<file path="config.mk">
export PLATFORM = asap7
export DESIGN_NAME = wb_timer_irq
export DESIGN_NICKNAME = d
export VERILOG_FILES = /design/src/rtl/wb_timer_pkg.sv /design/src/rtl/wb_timer_irq_if.sv /design/src/rtl/wb_timer_bus_if.sv /design/src/rtl/wb_timer_irq.sv
export SDC_FILE = /design/constraint.sdc
export NUM_CORES = 1
export LEC_CHECK = 0
export BUFFER_PORTS_ARGS = -buffer_cell BUFx2_ASAP7_75t_R
export CAP_MARGIN = 15
export CORE_MARGIN = 2
export CORE_UTILIZATION = 48
export CORNER = TC
export CTS_CLUSTER_SIZE = 12
export DETAILED_ROUTE_END_ITERATION = 12
export PLACE_DENSITY = 0.9
export SYNTH_ARGS = -nofsm -noshare
export SYNTH_HDL_FRONTEND = slang
export SYNTH_SLANG_ARGS = --single-unit
</file>
<file path="constraint.sdc">
# times in ps, capacitances in fF
create_clock -name wb_clk_i -period 440 [get_ports wb_clk_i]
set_input_delay 22 -clock wb_clk_i [delete_from_list [all_inputs] [get_ports wb_clk_i]]
set_output_delay 22 -clock wb_clk_i [all_outputs]
set_load 0.5 [all_outputs]
</file>
<file path="src/rtl/wb_timer_pkg.sv">
// wb_timer_pkg: shared definitions for the Wishbone timer block.
// Holds the register offsets inside the 256-byte window, the CTRL bit
// indices, the bus FSM state type and a byte-lane merge helper.
// Optional feature macro used by the top: TIMER_LA_OVERRIDE_EN.
package wb_timer_pkg;

   localparam logic [7:0] OFF_CTRL     = 8'h00;
   localparam logic [7:0] OFF_PRESCALE = 8'h04;
   localparam logic [7:0] OFF_COUNT    = 8'h08;
   localparam logic [7:0] OFF_COMPARE  = 8'h0C;
   localparam logic [7:0] OFF_STATUS   = 8'h10;

   localparam int CTRL_ENABLE     = 0;
   localparam int CTRL_IRQ_EN     = 1;
   localparam int CTRL_AUTORELOAD = 2;

   typedef enum logic {
      ST_IDLE = 1'b0,
      ST_ACK  = 1'b1
   } bus_state_t;

   // Replace only the byte lanes whose select bit is set.
   function automatic logic [31:0] apply_sel(input logic [31:0] old_val,
                                             input logic [31:0] new_val,
                                             input logic [3:0]  sel);
      logic [31:0] res;
      res = old_val;
      for (int b = 0; b < 4; b++) begin
         if (sel[b]) res[8*b +: 8] = new_val[8*b +: 8];
      end
      return res;
   endfunction

endpackage

</file>
<file path="src/rtl/wb_timer_irq_if.sv">
// wb_timer_irq_if: Wishbone slave bus bundle for the timer.
//   cyc/stb/we/sel/adr/dat_w : master -> slave request
//   ack/dat_r                : slave -> master response
interface wb_timer_irq_if;
   logic        cyc;
   logic        stb;
   logic        we;
   logic [3:0]  sel;
   logic [31:0] adr;
   logic [31:0] dat_w;
   logic        ack;
   logic [31:0] dat_r;

   modport master (output cyc, stb, we, sel, adr, dat_w, input ack, dat_r);
   modport slave  (input cyc, stb, we, sel, adr, dat_w, output ack, dat_r);
endinterface

</file>
<file path="src/rtl/wb_timer_bus_if.sv">
// wb_timer_bus_if: address decode and two-state acknowledge FSM.
// Ports:
//   wb_clk_i, wb_rst_i : clock, synchronous active-high reset
//   bus                : Wishbone slave modport
//   o_wr_en            : one-cycle register write strobe (request cycle)
//   o_offset           : byte offset inside the window
//   o_wr_data/o_wr_sel : write data and byte enables
//   i_rd_data          : read data for o_offset, captured with the ack
module wb_timer_bus_if
   import wb_timer_pkg::*;
#(
   parameter logic [31:0] BASE_ADDR = 32'h3000_0000
) (
   input  logic        wb_clk_i,
   input  logic        wb_rst_i,
   wb_timer_irq_if.slave bus,
   output logic        o_wr_en,
   output logic [7:0]  o_offset,
   output logic [31:0] o_wr_data,
   output logic [3:0]  o_wr_sel,
   input  logic [31:0] i_rd_data
);

   bus_state_t  r_state;
   logic        r_ack;
   logic [31:0] r_dat;
   logic        w_hit;

   assign w_hit     = bus.cyc & bus.stb & (bus.adr[31:8] == BASE_ADDR[31:8]);
   assign o_offset  = bus.adr[7:0];
   assign o_wr_data = bus.dat_w;
   assign o_wr_sel  = bus.sel;
   // Writes commit on the request cycle, so they become visible together
   // with the ack. A request still held during ACK is not re-executed.
   assign o_wr_en   = w_hit & bus.we & (r_state == ST_IDLE);

   always_ff @(posedge wb_clk_i) begin
      if (wb_rst_i) begin
         r_state <= ST_IDLE;
         r_ack   <= 1'b0;
         r_dat   <= '0;
      end else begin
         case (r_state)
            ST_IDLE: begin
               if (w_hit) begin
                  r_state <= ST_ACK;
                  r_ack   <= 1'b1;
                  r_dat   <= bus.we ? 32'd0 : i_rd_data;
               end else begin
                  r_ack <= 1'b0;
                  r_dat <= '0;
               end
            end
            default: begin
               r_state <= ST_IDLE;
               r_ack   <= 1'b0;
               r_dat   <= '0;
            end
         endcase
      end
   end

   assign bus.ack   = r_ack;
   assign bus.dat_r = r_dat;

endmodule

</file>
<file path="src/rtl/wb_timer_irq.sv">
// wb_timer_irq: Wishbone-mapped prescaled 32-bit timer with compare match
// interrupt. Registers: CTRL {autoreload, irq_en, enable}, PRESCALE,
// COUNT, COMPARE, STATUS (match, write-1-to-clear).
// Ports:
//   wb_clk_i, wb_rst_i          : clock, synchronous active-high reset
//   wbs_*                       : Wishbone slave bus
//   la_data_in, la_oenb         : logic analyzer inputs (override only)
//   irq[2:0]                    : irq[0] = match & irq_en, others 0
// Optional macro TIMER_LA_OVERRIDE_EN: la_oenb[0]==0 makes la_data_in[0]
// the enable; la_oenb[1]==0 with la_data_in[1]==1 holds prescaler and
// COUNT at zero.
module wb_timer_irq
   import wb_timer_pkg::*;
#(
   parameter logic [31:0] BASE_ADDR  = 32'h3000_0000,
   parameter int          PRESCALE_W = 16
) (
   input  logic        wb_clk_i,
   input  logic        wb_rst_i,
   input  logic        wbs_cyc_i,
   input  logic        wbs_stb_i,
   input  logic        wbs_we_i,
   input  logic [3:0]  wbs_sel_i,
   input  logic [31:0] wbs_adr_i,
   input  logic [31:0] wbs_dat_i,
   output logic        wbs_ack_o,
   output logic [31:0] wbs_dat_o,
   input  logic [63:0] la_data_in,
   input  logic [63:0] la_oenb,
   output logic [2:0]  irq
);

   // PRESCALE is kept 32 bits wide with unused bits masked to zero, which
   // keeps readback and byte-lane writes uniform for any PRESCALE_W.
   localparam logic [31:0] PRESCALE_MASK = (PRESCALE_W >= 32) ? 32'hFFFF_FFFF
                                         : ((32'd1 << PRESCALE_W) - 32'd1);
   localparam logic [31:0] CTRL_MASK = 32'h0000_0007;

   wb_timer_irq_if u_bus_if ();

   assign u_bus_if.cyc   = wbs_cyc_i;
   assign u_bus_if.stb   = wbs_stb_i;
   assign u_bus_if.we    = wbs_we_i;
   assign u_bus_if.sel   = wbs_sel_i;
   assign u_bus_if.adr   = wbs_adr_i;
   assign u_bus_if.dat_w = wbs_dat_i;
   assign wbs_ack_o      = u_bus_if.ack;
   assign wbs_dat_o      = u_bus_if.dat_r;

   logic                  w_wr_en;
   logic [7:0]            w_offset;
   logic [31:0]           w_wr_data;
   logic [3:0]            w_wr_sel;
   logic [31:0]           w_rd_data;

   wb_timer_bus_if #(.BASE_ADDR(BASE_ADDR)) u_bus (
      .wb_clk_i  (wb_clk_i),
      .wb_rst_i  (wb_rst_i),
      .bus       (u_bus_if),
      .o_wr_en   (w_wr_en),
      .o_offset  (w_offset),
      .o_wr_data (w_wr_data),
      .o_wr_sel  (w_wr_sel),
      .i_rd_data (w_rd_data)
   );

   logic [31:0]           r_ctrl;
   logic [31:0]           r_prescale;
   logic [31:0]           r_count;
   logic [31:0]           r_compare;
   logic                  r_status;
   logic [PRESCALE_W-1:0] r_pre_cnt;

   logic w_enable, w_la_clear, w_la_unused;
   logic w_tick, w_match;
   logic w_wr_ctrl, w_wr_pre, w_wr_count, w_wr_cmp, w_clr_status;

`ifdef TIMER_LA_OVERRIDE_EN
   assign w_enable    = la_oenb[0] ? r_ctrl[CTRL_ENABLE] : la_data_in[0];
   assign w_la_clear  = ~la_oenb[1] & la_data_in[1];
   assign w_la_unused = ^{la_data_in[63:2], la_oenb[63:2]};
`else
   assign w_enable    = r_ctrl[CTRL_ENABLE];
   assign w_la_clear  = 1'b0;
   assign w_la_unused = ^{la_data_in, la_oenb};
`endif

   assign w_wr_ctrl    = w_wr_en && (w_offset == OFF_CTRL);
   assign w_wr_pre     = w_wr_en && (w_offset == OFF_PRESCALE);
   assign w_wr_count   = w_wr_en && (w_offset == OFF_COUNT);
   assign w_wr_cmp     = w_wr_en && (w_offset == OFF_COMPARE);
   assign w_clr_status = w_wr_en && (w_offset == OFF_STATUS) && w_wr_sel[0] && w_wr_data[0];

   assign w_tick  = w_enable && !w_la_clear && (r_pre_cnt == r_prescale[PRESCALE_W-1:0]);
   assign w_match = w_tick && (r_count == r_compare);

   always_comb begin
      w_rd_data = '0;
      case (w_offset)
         OFF_CTRL:     w_rd_data = r_ctrl;
         OFF_PRESCALE: w_rd_data = r_prescale;
         OFF_COUNT:    w_rd_data = r_count;
         OFF_COMPARE:  w_rd_data = r_compare;
         OFF_STATUS:   w_rd_data = {31'd0, r_status};
         default:      w_rd_data = '0;
      endcase
   end

   always_ff @(posedge wb_clk_i) begin
      if (wb_rst_i) begin
         r_ctrl     <= '0;
         r_prescale <= '0;
         r_count    <= '0;
         r_compare  <= '0;
         r_status   <= 1'b0;
         r_pre_cnt  <= '0;
      end else begin
         if (w_wr_ctrl) r_ctrl <= apply_sel(r_ctrl, w_wr_data, w_wr_sel) & CTRL_MASK;
         if (w_wr_cmp)  r_compare <= apply_sel(r_compare, w_wr_data, w_wr_sel);
         if (w_wr_pre)  r_prescale <= apply_sel(r_prescale, w_wr_data, w_wr_sel) & PRESCALE_MASK;

         if (w_la_clear || w_wr_pre || w_tick) r_pre_cnt <= '0;
         else if (w_enable)                    r_pre_cnt <= r_pre_cnt + PRESCALE_W'(1);

         // Bus write beats the tick; the LA clear beats everything.
         if (w_la_clear)      r_count <= '0;
         else if (w_wr_count) r_count <= apply_sel(r_count, w_wr_data, w_wr_sel);
         else if (w_tick)     r_count <= (w_match && r_ctrl[CTRL_AUTORELOAD]) ? 32'd0
                                                                           : r_count + 32'd1;

         // A fresh match wins over a simultaneous write-1-to-clear.
         if (w_match)           r_status <= 1'b1;
         else if (w_clr_status) r_status <= 1'b0;
      end
   end

   assign irq = {2'b00, r_status & r_ctrl[CTRL_IRQ_EN]};

endmodule

</file>
==> results.py, run 1 <==
metrics = {
    "clocking": {
        "cts_tree": "built",
        "path_clk_slew_ps": 16,
        "clk_path_buf_depth": 2,
        "clkLatencyLatePin_ps": 86,
        "post-cts-setup-buffers": 0,
        "clkSinkCount": 133,
        "htreeDepth": 4,
        "cts_made_buffers": 17,
        "clock-root-buffer": "BUFx4",
    },
    "detailed_routing": {
        "routed_wl_mm": 2.60,
        "avgRoutedWirePerCell_um": 2.36,
        "via_count": 8500,
        "ant_nets": 0,
        "wl_m3_mm": 1.29,
        "wl_m2_um": 852,
        "first_iter_violations": 262,
        "drc": 0,
        "m4_length_um": 358,
        "drtPass1Iterations": 4,
        "vias_per_cell": 7.73,
    },
    "floorplan": {
        "core_um2": 215,
        "die-area_um2": 354,
        "die_y_um": 18.8,
        "io_pins": 237,
        "start_util_pct": 49.0,
        "rows": 54,
        "die_x_um": 18.8,
    },
    "synth": {
        "synth_area_leader_cell": "DFFHQNx1",
        "synth_top_flop_cell": "DFFHQNx1",
        "synth_simple_gate_area_share_pct": 25.6,
        "yosys.cell_count.top_type": "DFFHQNx1",
        "synth_xor_area_share_pct": 8.22,
        "synth_area_leaders": "DFFHQNx1 (37%), OA211x2 (9.0%), NAND2x1 (8.8%), XOR2x2 (7.8%), BUFx2 (4.2%)",
        "synthCells": 810,
        "synth_compound_area_share_pct": 21.5,
        "yosys.area_share.adder_pct": 0,
        "synth-seq-cells": 133,
        "synth_comb_area_leader": "simple AND/OR/NAND/NOR gates",
        "syn-mean-instance-area_um2": 0.130,
        "netlist_area_um2": 105,
        "yosys_warnings": 1,
        "synth_top_cell_area_share_pct": 36.8,
        "synth_common_cells": "DFFHQNx1 (133), NAND2x1 (106), OA211x2 (81), INVx1 (73), BUFx2 (60)",
        "yosysSeqAreaShare_pct": 36.8,
        "synth-async-reset-ratio_pct": 0,
        "ys_types": 33,
    },
    "global_routing": {
        "grt_util_m4_pct": 3.40,
        "grt_pass1_wl_mm": 4.00,
        "grt_pass1_vias": 7701,
        "gr-total-overflow": 0,
        "track_usage_pct": 8.60,
        "grt_max_degree": 48,
        "m2_usage_pct": 18.0,
        "globalRoutem3Util_pct": 17.8,
        "gr-max-usage-layer": "M2",
    },
    "setup_path": {
        "crit_path_start": "r_count[3]",
        "cp.arrival_ps": 490,
        "required_ps": 510,
        "crit_slowest_cell": "DFFHQNx1",
        "cp-start-kind": "register",
        "worst-r2r-cell-count": 8,
        "critPathKind": "register to register",
        "r2r_start": "r_count[3]",
        "worstPathCellList": "OR5x1 -> OR4x1 -> OR4x1 -> OR3x2 -> OR4x1 -> XOR2x2 -> AO221x1 -> AND3x2",
        "cpPeakStageDelay_ps": 71,
        "cp_common_cell": "OR4x1",
        "worst_setup_path_end_kind": "register",
        "crit_fanout": 6,
    },
    "run_status": {
        "status": "finished clean",
    },
    "finish": {
        "layout-drive-gt1-share_pct": 46.2,
        "utilization_pct": 58.8,
        "final_nets": 1179,
        "seqCellArea_um2": 38.8,
        "fillers": 942,
        "multi_input_area_um2": 58.3,
        "diodes": 0,
        "syn2layout_area_growth_pct": 20.0,
    },
    "placed_design": {
        "place_hpwl_mm": 1.86,
        "io_buffer_count": 106,
        "pre_cts_slack_ps": 13.7,
        "routabilityCongestion": 0.591,
    },
    "sta": {
        "fmax_mhz": 2390,
        "fin_crit_sh_pct": 95.3,
        "rsz0062_at_grt": "false",
        "worst_slew_margin_rel_pct": 55.6,
        "setup_ws_ps": 20.9,
        "slew_violations": 0,
        "worst_pin_slew_ps": 142,
        "finalSetupViolCount": 0,
        "fin_crit_ps": 419,
        "hold_viol": 0,
        "finClkSkew_ps": 6.42,
    },
    "power_and_ir_drop": {
        "ir_worst_vdd_mv": 2.81,
        "p_leak_nw": 130,
        "p_per_area_nw_per_um2": 6790,
    },
    "hold_path": {
        "hp-start": "wbs_dat_i[21]",
        "hold_depth": 4,
        "hold_class": "primary input to register",
    },
    "job": {
        "max_cap_violations": 0,
    },
}
-- cells in the final DEF, fill, tap and decap left out, drive strengths merged --
cell / synthesis / routed
OAI21: 18 / 18
XNOR2: 3 / 3
OR4: 42 / 42
OR2: 20 / 20
DFFHQN: 133 / 133
AOI21: 1 / 1
AO222: 1 / 1
OA22: 1 / 1
AO22: 2 / 2
OA21: 20 / 20
OA222: 3 / 3
AO221: 11 / 11
NOR2: 20 / 20
INV: 73 / 78
BUF: 66 / 241
AO32: 11 / 11
OR3: 34 / 34
AND4: 2 / 2
XOR2: 51 / 51
AND3: 34 / 34
OA211: 81 / 81
OR5: 9 / 9
NOR3: 1 / 1
AOI221: 6 / 6
AND2: 29 / 29
OAI22: 17 / 17
NAND2: 106 / 106
TIELO: 1 / 2
AO21: 14 / 14
-- state kept, by name, indices dropped and copies added, names as in the netlist --
signal / cells
r_pre_cnt: 16
r_compare: 32
r_count: 32
u_bus.bus.dat_r: 32
r_status: 1
r_ctrl: 3
u_bus.bus.ack: 1
r_prescale: 16
-- routing by layer --
layer  part of all wire, %  vias up
M3                      50      741
M1                       -     3174
M7                       0        -
M2                      33     4488
M6                       0        0
M5                     3.6        0
M4                      14       97
-- where the power goes --
group | leakage (nW) | switching, mW | internal, mW
sequential | 29.1 | 0.0000000000313 | 0.359
clock | 10.0 | 0.152 | 0.305
combinational | 90.9 | 0.0204 | 0.0207
total | 130 | 0.172 | 0.685
-- stage by stage --
step	hold WS (ps)	instances	instance area (µm²)	setup TNS (ps)	power (mW)
after CTS	1.19	1099	126	0	0.857
after global routing	0.115	1099	126	0	0.869
final	3.40	1099	126	0	0.857
after floorplan	37.2	811	105	-5.60	0.385
after global placement	59.2	994	114	0	0.400
after detailed placement	59.4	994	114	0	0.400
-- worst max-delay path, delay by kind of cell, from the launching register on --
family,cells,cell delay [ps]
XOR/XNOR,1,39
AND/OR/NAND/NOR,6,266
AO/OA/AOI/OAI,1,25
flip-flops,1,71
-- cells by family (layout without fill, tap and decap cells) --
kind of cell / after synthesis / count (layout)
XOR/XNOR: 54 / 54
other: 1 / 2
flip-flops: 133 / 133
AO/OA/AOI/OAI: 186 / 186
buffers and inverters: 139 / 319
AND/OR/NAND/NOR: 297 / 297
-- worst paths after layout --
path                  to  slack [ps]
min reg2reg     r_status          73
max reg2reg  r_count[24]          21
max          r_count[24]          21
min          r_count[21]           3
-- repair_timing --
| action | CTS | global route |
|---|---|---|
| endpoints found under the hold margin | 80 | 0 |
| setup endpoints to repair | 0 | 1 |
| gates resized for setup | 0 | 1 |
| hold buffers | 73 | 0 |
-- layout make-up --
class                   count  share of cell area (%)
flip-flops and latches    133                    30.7
clock inverters             5                   0.312
repair buffers            214                    12.8
clock buffers              27                    4.95
tie cells                   2                  0.0693
inverters                  73                    2.54
multi-input cells         537                    46.2
well taps                 108                    2.49
Power figures use the tool's default switching activity.
==> run 2, diff against run 1 <==
--- a/config.mk
+++ b/config.mk
@@ -13,6 +13,7 @@
 export CTS_CLUSTER_SIZE = 12
 export DETAILED_ROUTE_END_ITERATION = 12
 export PLACE_DENSITY = 0.9
+export RECOVER_POWER = 50
 export SYNTH_ARGS = -nofsm -noshare
 export SYNTH_HDL_FRONTEND = slang
 export SYNTH_SLANG_ARGS = --single-unit
==> run 2 against run 1 <==
Compared with the run above:
- cell count is the same
- die area is the same
- critical path depth unchanged
- sequential share of layout area about the same
- largest cell class unchanged
==> results.py, run 2 (same netlist as run 1, synthesis figures left out) <==
metrics = {
    "run_status": {
        "status": "finished clean",
    },
    "sta": {
        "worst_slew_margin_rel_pct": 55.6,
        "fin_crit_sh_pct": 95.3,
        "worst_pin_slew_ps": 142,
        "fin_crit_ps": 419,
        "hold_viol": 0,
        "slew_violations": 0,
        "finalSetupViolCount": 0,
        "fmax_mhz": 2390,
        "rsz0062_at_grt": "false",
        "finClkSkew_ps": 6.42,
    },
    "global_routing": {
        "grt_pass1_wl_mm": 4.00,
        "grt_pass1_vias": 7701,
        "gr-total-overflow": 0,
        "track_usage_pct": 8.60,
        "grt_max_degree": 48,
    },
    "floorplan": {
        "rows": 54,
        "die-area_um2": 354,
        "die_y_um": 18.8,
        "die_x_um": 18.8,
        "start_util_pct": 49.0,
        "core_um2": 215,
        "io_pins": 237,
    },
    "placed_design": {
        "routabilityCongestion": 0.591,
        "postPlaceCellArea_um2": 114,
        "io_buffer_count": 106,
        "place_hpwl_mm": 1.86,
        "dp_cells": 994,
    },
    "finish": {
        "final_nets": 1179,
        "fillers": 944,
        "syn2layout_area_growth_pct": 19.9,
        "diodes": 0,
        "postLayoutCellArea_um2": 126,
        "final_cell_mix": "BUFx2 (181), DFFHQNx1 (133), NAND2x1 (106)",
        "final_common_cell": "BUFx2",
        "layout-drive-gt1-share_pct": 46.2,
        "multi_input_area_um2": 58.3,
        "finalNonFillerCells": 1099,
        "utilization_pct": 58.8,
        "seqCellArea_um2": 38.8,
    },
    "setup_path": {
        "required_ps": 510,
        "cp-start-kind": "register",
        "worst_setup_path_end_kind": "register",
        "critPathKind": "register to register",
        "cp.arrival_ps": 490,
        "crit_fanout": 6,
    },
    "power_and_ir_drop": {
        "combPwrFrac_pct": 4.8,
        "p_leak_nw": 130,
        "sequentialPowerShare_pct": 41.9,
        "sw_frac_of_total_pct": 20.1,
        "p_per_area_nw_per_um2": 6790,
        "switchingPower_mw": 0.172,
        "ir_worst_vdd_mv": 2.81,
        "internal-power_mw": 0.685,
        "p_clk_share_pct": 53.3,
    },
    "detailed_routing": {
        "wl_m2_um": 853,
        "wl_m3_mm": 1.29,
        "vias_per_cell": 7.73,
        "first_iter_violations": 262,
        "routed_wl_mm": 2.60,
        "drc": 0,
        "ant_nets": 0,
        "avgRoutedWirePerCell_um": 2.36,
        "via_count": 8498,
        "drtPass1Iterations": 4,
        "m4_length_um": 357,
    },
    "clocking": {
        "path_clk_slew_ps": 16,
        "cts_tree": "built",
        "clock-root-buffer": "BUFx4",
        "clk_path_buf_depth": 2,
        "clkLatencyLatePin_ps": 86,
        "clkSinkCount": 133,
        "htreeDepth": 4,
        "cts_made_buffers": 17,
        "post-cts-setup-buffers": 0,
    },
    "hold_path": {
        "hold_class": "primary input to register",
    },
    "job": {
        "max_cap_violations": 0,
    },
}
==> run 2: power by group through the flow <==
stage / clock (mW) / sequential [mW] / combinational [mW]
after global placement: 0 / 0.371 / 0.0295
after detailed placement: 0 / 0.371 / 0.0297
after CTS: 0.457 / 0.360 / 0.0407
after floorplan: 0 / 0.371 / 0.0140
final: 0.457 / 0.359 / 0.0412
after global routing: 0.468 / 0.359 / 0.0427
==> run 2: worst paths after layout <==
path	start	end	slack, ps	cells past startpoint
max	r_count[3]	r_count[24]	21	8
min	wbs_dat_i[21]	r_count[21]	3	4
max reg2reg	r_count[3]	r_count[24]	21	8
min reg2reg	r_status	r_status	73	2
==> run 2: critical path, stage by stage (launching register included) <==
cell      delay [ps]
DFFHQNx1          71
OR5x1             58
OR4x1             46
OR4x1             39
OR3x2             47
OR4x1             48
XOR2x2            39
AO221x1           25
AND3x2            28
==> run 2: final cells by class <==
cell class              count  share of cell area, %
multi-input cells         537                   46.2
inverters                  73                   2.54
flip-flops and latches    133                   30.7
tie cells                   2                 0.0693
well taps                 108                   2.49
repair buffers            214                   12.7
clock inverters             5                  0.312
clock buffers              27                   4.95
==> run 2: stage by stage <==
| step | total power [mW] | hold WS, ps | worst slack (ps) | TNS [ps] |
|---|---|---|---|---|
| global placement | 0.400 | 59.2 | 14.3 | 0 |
| detailed placement | 0.400 | 59.4 | 13.7 | 0 |
| floorplan | 0.385 | 37.2 | -5.60 | -5.60 |
| finish | 0.857 | 3.40 | 20.9 | 0 |
| CTS | 0.857 | 1.19 | 5.68 | 0 |
| global route | 0.869 | 0.115 | 18.0 | 0 |
==> run 2: repair_timing <==
item | CTS | global route
endpoints found under the setup margin | 0 | 1
endpoints found under the hold margin | 80 | 0
hold buffers | 73 | 0
resized for setup | 0 | 1
==> run 2: per-layer routing <==
layer  share of wire (%)  track usage (%)  vias to the layer above
M6                     0                0                        0
M5                   3.6             2.63                        0
M4                    14             3.40                       97
M1                     -                -                     3174
M2                    33             18.0                     4489
M3                    50             17.8                      738
M7                     0                0                        -
==> run 3, diff against run 2 <==
--- a/config.mk
+++ b/config.mk
@@ -13,7 +13,7 @@
 export CTS_CLUSTER_SIZE = 12
 export DETAILED_ROUTE_END_ITERATION = 12
 export PLACE_DENSITY = 0.9
-export RECOVER_POWER = 50
+export REMOVE_ABC_BUFFERS = 1
 export SYNTH_ARGS = -nofsm -noshare
 export SYNTH_HDL_FRONTEND = slang
 export SYNTH_SLANG_ARGS = --single-unit
==> run 3 against run 2 <==
Compared with the run above:
- combinational power hardly changed
- clock skew is 0.38 ps lower
- critical endpoint is now r_count[17]
- register-to-register slack worse by 3 ps
- die area stayed put
- clock power is 8.5% lower
- global-route usage hardly changed
- worst setup slack worse by 2.9 ps
- clock-buffer cell count is 2 lower
==> results.py, run 3 (same netlist as run 1, synthesis figures left out) <==
metrics = {
    "sta": {
        "fin_crit_sh_pct": 95.9,
        "finClkSkew_ps": 6.03,
        "worst_pin_slew_ps": 149,
        "finalSetupTns_ps": 0,
        "fin_crit_ps": 422,
        "hold_viol": 0,
        "worst_slew_margin_rel_pct": 53.4,
        "fmax_mhz": 2370,
        "finalSetupViolCount": 0,
        "rsz0062_at_grt": "false",
        "holdWs_ps": 3.26,
        "slew_violations": 0,
        "setup_ws_ps": 17.9,
    },
    "power_and_ir_drop": {
        "p_per_area_nw_per_um2": 6510,
        "p_leak_nw": 129,
        "ir_worst_vdd_mv": 2.41,
    },
    "finish": {
        "multi_input_area_um2": 58.3,
        "fillers": 983,
        "final_cell_mix": "BUFx2 (178), DFFHQNx1 (133), NAND2x1 (106)",
        "diodes": 0,
        "layout-drive-gt1-share_pct": 46.3,
        "seqCellArea_um2": 38.8,
        "final_common_cell": "BUFx2",
        "final_nets": 1181,
        "syn2layout_area_growth_pct": 19.5,
    },
    "detailed_routing": {
        "drtPass1Iterations": 4,
        "vias_per_cell": 7.77,
        "drc": 0,
        "first_iter_violations": 243,
        "via_count": 8551,
        "routed_wl_mm": 2.61,
        "ant_nets": 0,
        "avgRoutedWirePerCell_um": 2.37,
    },
    "clocking": {
        "clkLatencyLatePin_ps": 86,
        "clkSinkCount": 133,
        "cts_tree": "built",
        "clk_path_buf_depth": 2,
        "post-cts-setup-buffers": 0,
        "path_clk_slew_ps": 15,
        "clock-root-buffer": "BUFx4",
        "cts_hold_buf": 71,
        "htreeDepth": 4,
        "cts.repair.resized": 0,
        "cts_made_buffers": 17,
    },
    "placed_design": {
        "io_buffer_count": 106,
        "pre_cts_slack_ps": 28.0,
        "place_hpwl_mm": 1.86,
        "routabilityCongestion": 0.589,
    },
    "setup_path": {
        "worstPathCellList": "XOR2x2 -> OR4x1 -> OR4x1 -> OR4x1 -> OR3x1 -> AND2x2 -> OA211x2 -> OA211x2",
        "required_ps": 516,
        "path_buf_inv": 0,
        "cp_common_cell": "OR4x1",
        "cp.arrival_ps": 498,
        "cp-start-kind": "register",
        "worst_setup_path_end_kind": "register",
        "crit_fanout": 26,
        "crit_slowest_cell": "DFFHQNx1",
        "critPathKind": "register to register",
        "cpPeakStageDelay_ps": 71,
        "crit_family": "simple AND/OR/NAND/NOR gates",
    },
    "run_status": {
        "status": "finished clean",
    },
    "floorplan": {
        "die_x_um": 18.8,
        "io_pins": 237,
        "die-area_um2": 354,
        "die_y_um": 18.8,
        "rows": 54,
        "start_util_pct": 49.0,
        "core_um2": 215,
    },
    "global_routing": {
        "grt_pass1_vias": 7659,
        "grt_pass1_wl_mm": 4.00,
        "gr-total-overflow": 0,
        "track_usage_pct": 8.62,
        "grt_max_degree": 67,
    },
    "job": {
        "max_cap_violations": 0,
    },
    "hold_path": {
        "hold_class": "primary input to register",
    },
}
run 3: tightest hold or removal path, delay by kind of cell:
kind / cells / cell delay, ps
buffers and inverters: 2 / 34
AO/OA/AOI/OAI: 2 / 44
run 3: path summary, 6_finish.rpt:
check,from,end,slack (ps),depth (start not counted)
setup reg to reg,r_count[1],r_count[17],18,8
hold / removal,wbs_dat_i[21],r_count[21],3,4
setup / recovery,r_count[1],r_count[17],18,8
hold reg to reg,r_pre_cnt[12],r_pre_cnt[12],72,2
run 3: final cells by class:
type | count | share of cell area, %
Clock buffer | 25 | 4.32
Inverter | 73 | 2.55
Clock inverter | 7 | 0.452
Multi-Input combinational cell | 537 | 46.3
Tie cell | 2 | 0.0695
Sequential cell | 133 | 30.8
Timing Repair Buffer | 216 | 13.0
Tap cell | 108 | 2.50
run 3: per-stage QoR:
step           power (mW)  std cells  area, µm²  utilization, %
5_1_grt             0.831       1101        126            58.6
4_1_cts             0.818       1100        126            58.5
2_1_floorplan       0.380        745        100               -
3_3_place_gp        0.400        997        115            53.3
3_5_place_dp        0.401        997        115            53.3
6_report            0.819       1101        126            58.6
run 3: report_power, final:
part           total [mW]   switching [mW]  internal (mW)
Sequential          0.359  0.0000000000301          0.359
Clock               0.418            0.153          0.265
Combinational      0.0412           0.0204         0.0206
Total               0.819            0.174          0.645
run 3: routing by layer:
metal	vias to the layer above	wire, µm	GRT usage (%)
M2	4489	918	18.9
M4	105	350	3.26
M1	3178	-	-
M5	2	108	2.94
M7	-	0	0
M6	0	0	0
M3	777	1230	16.9
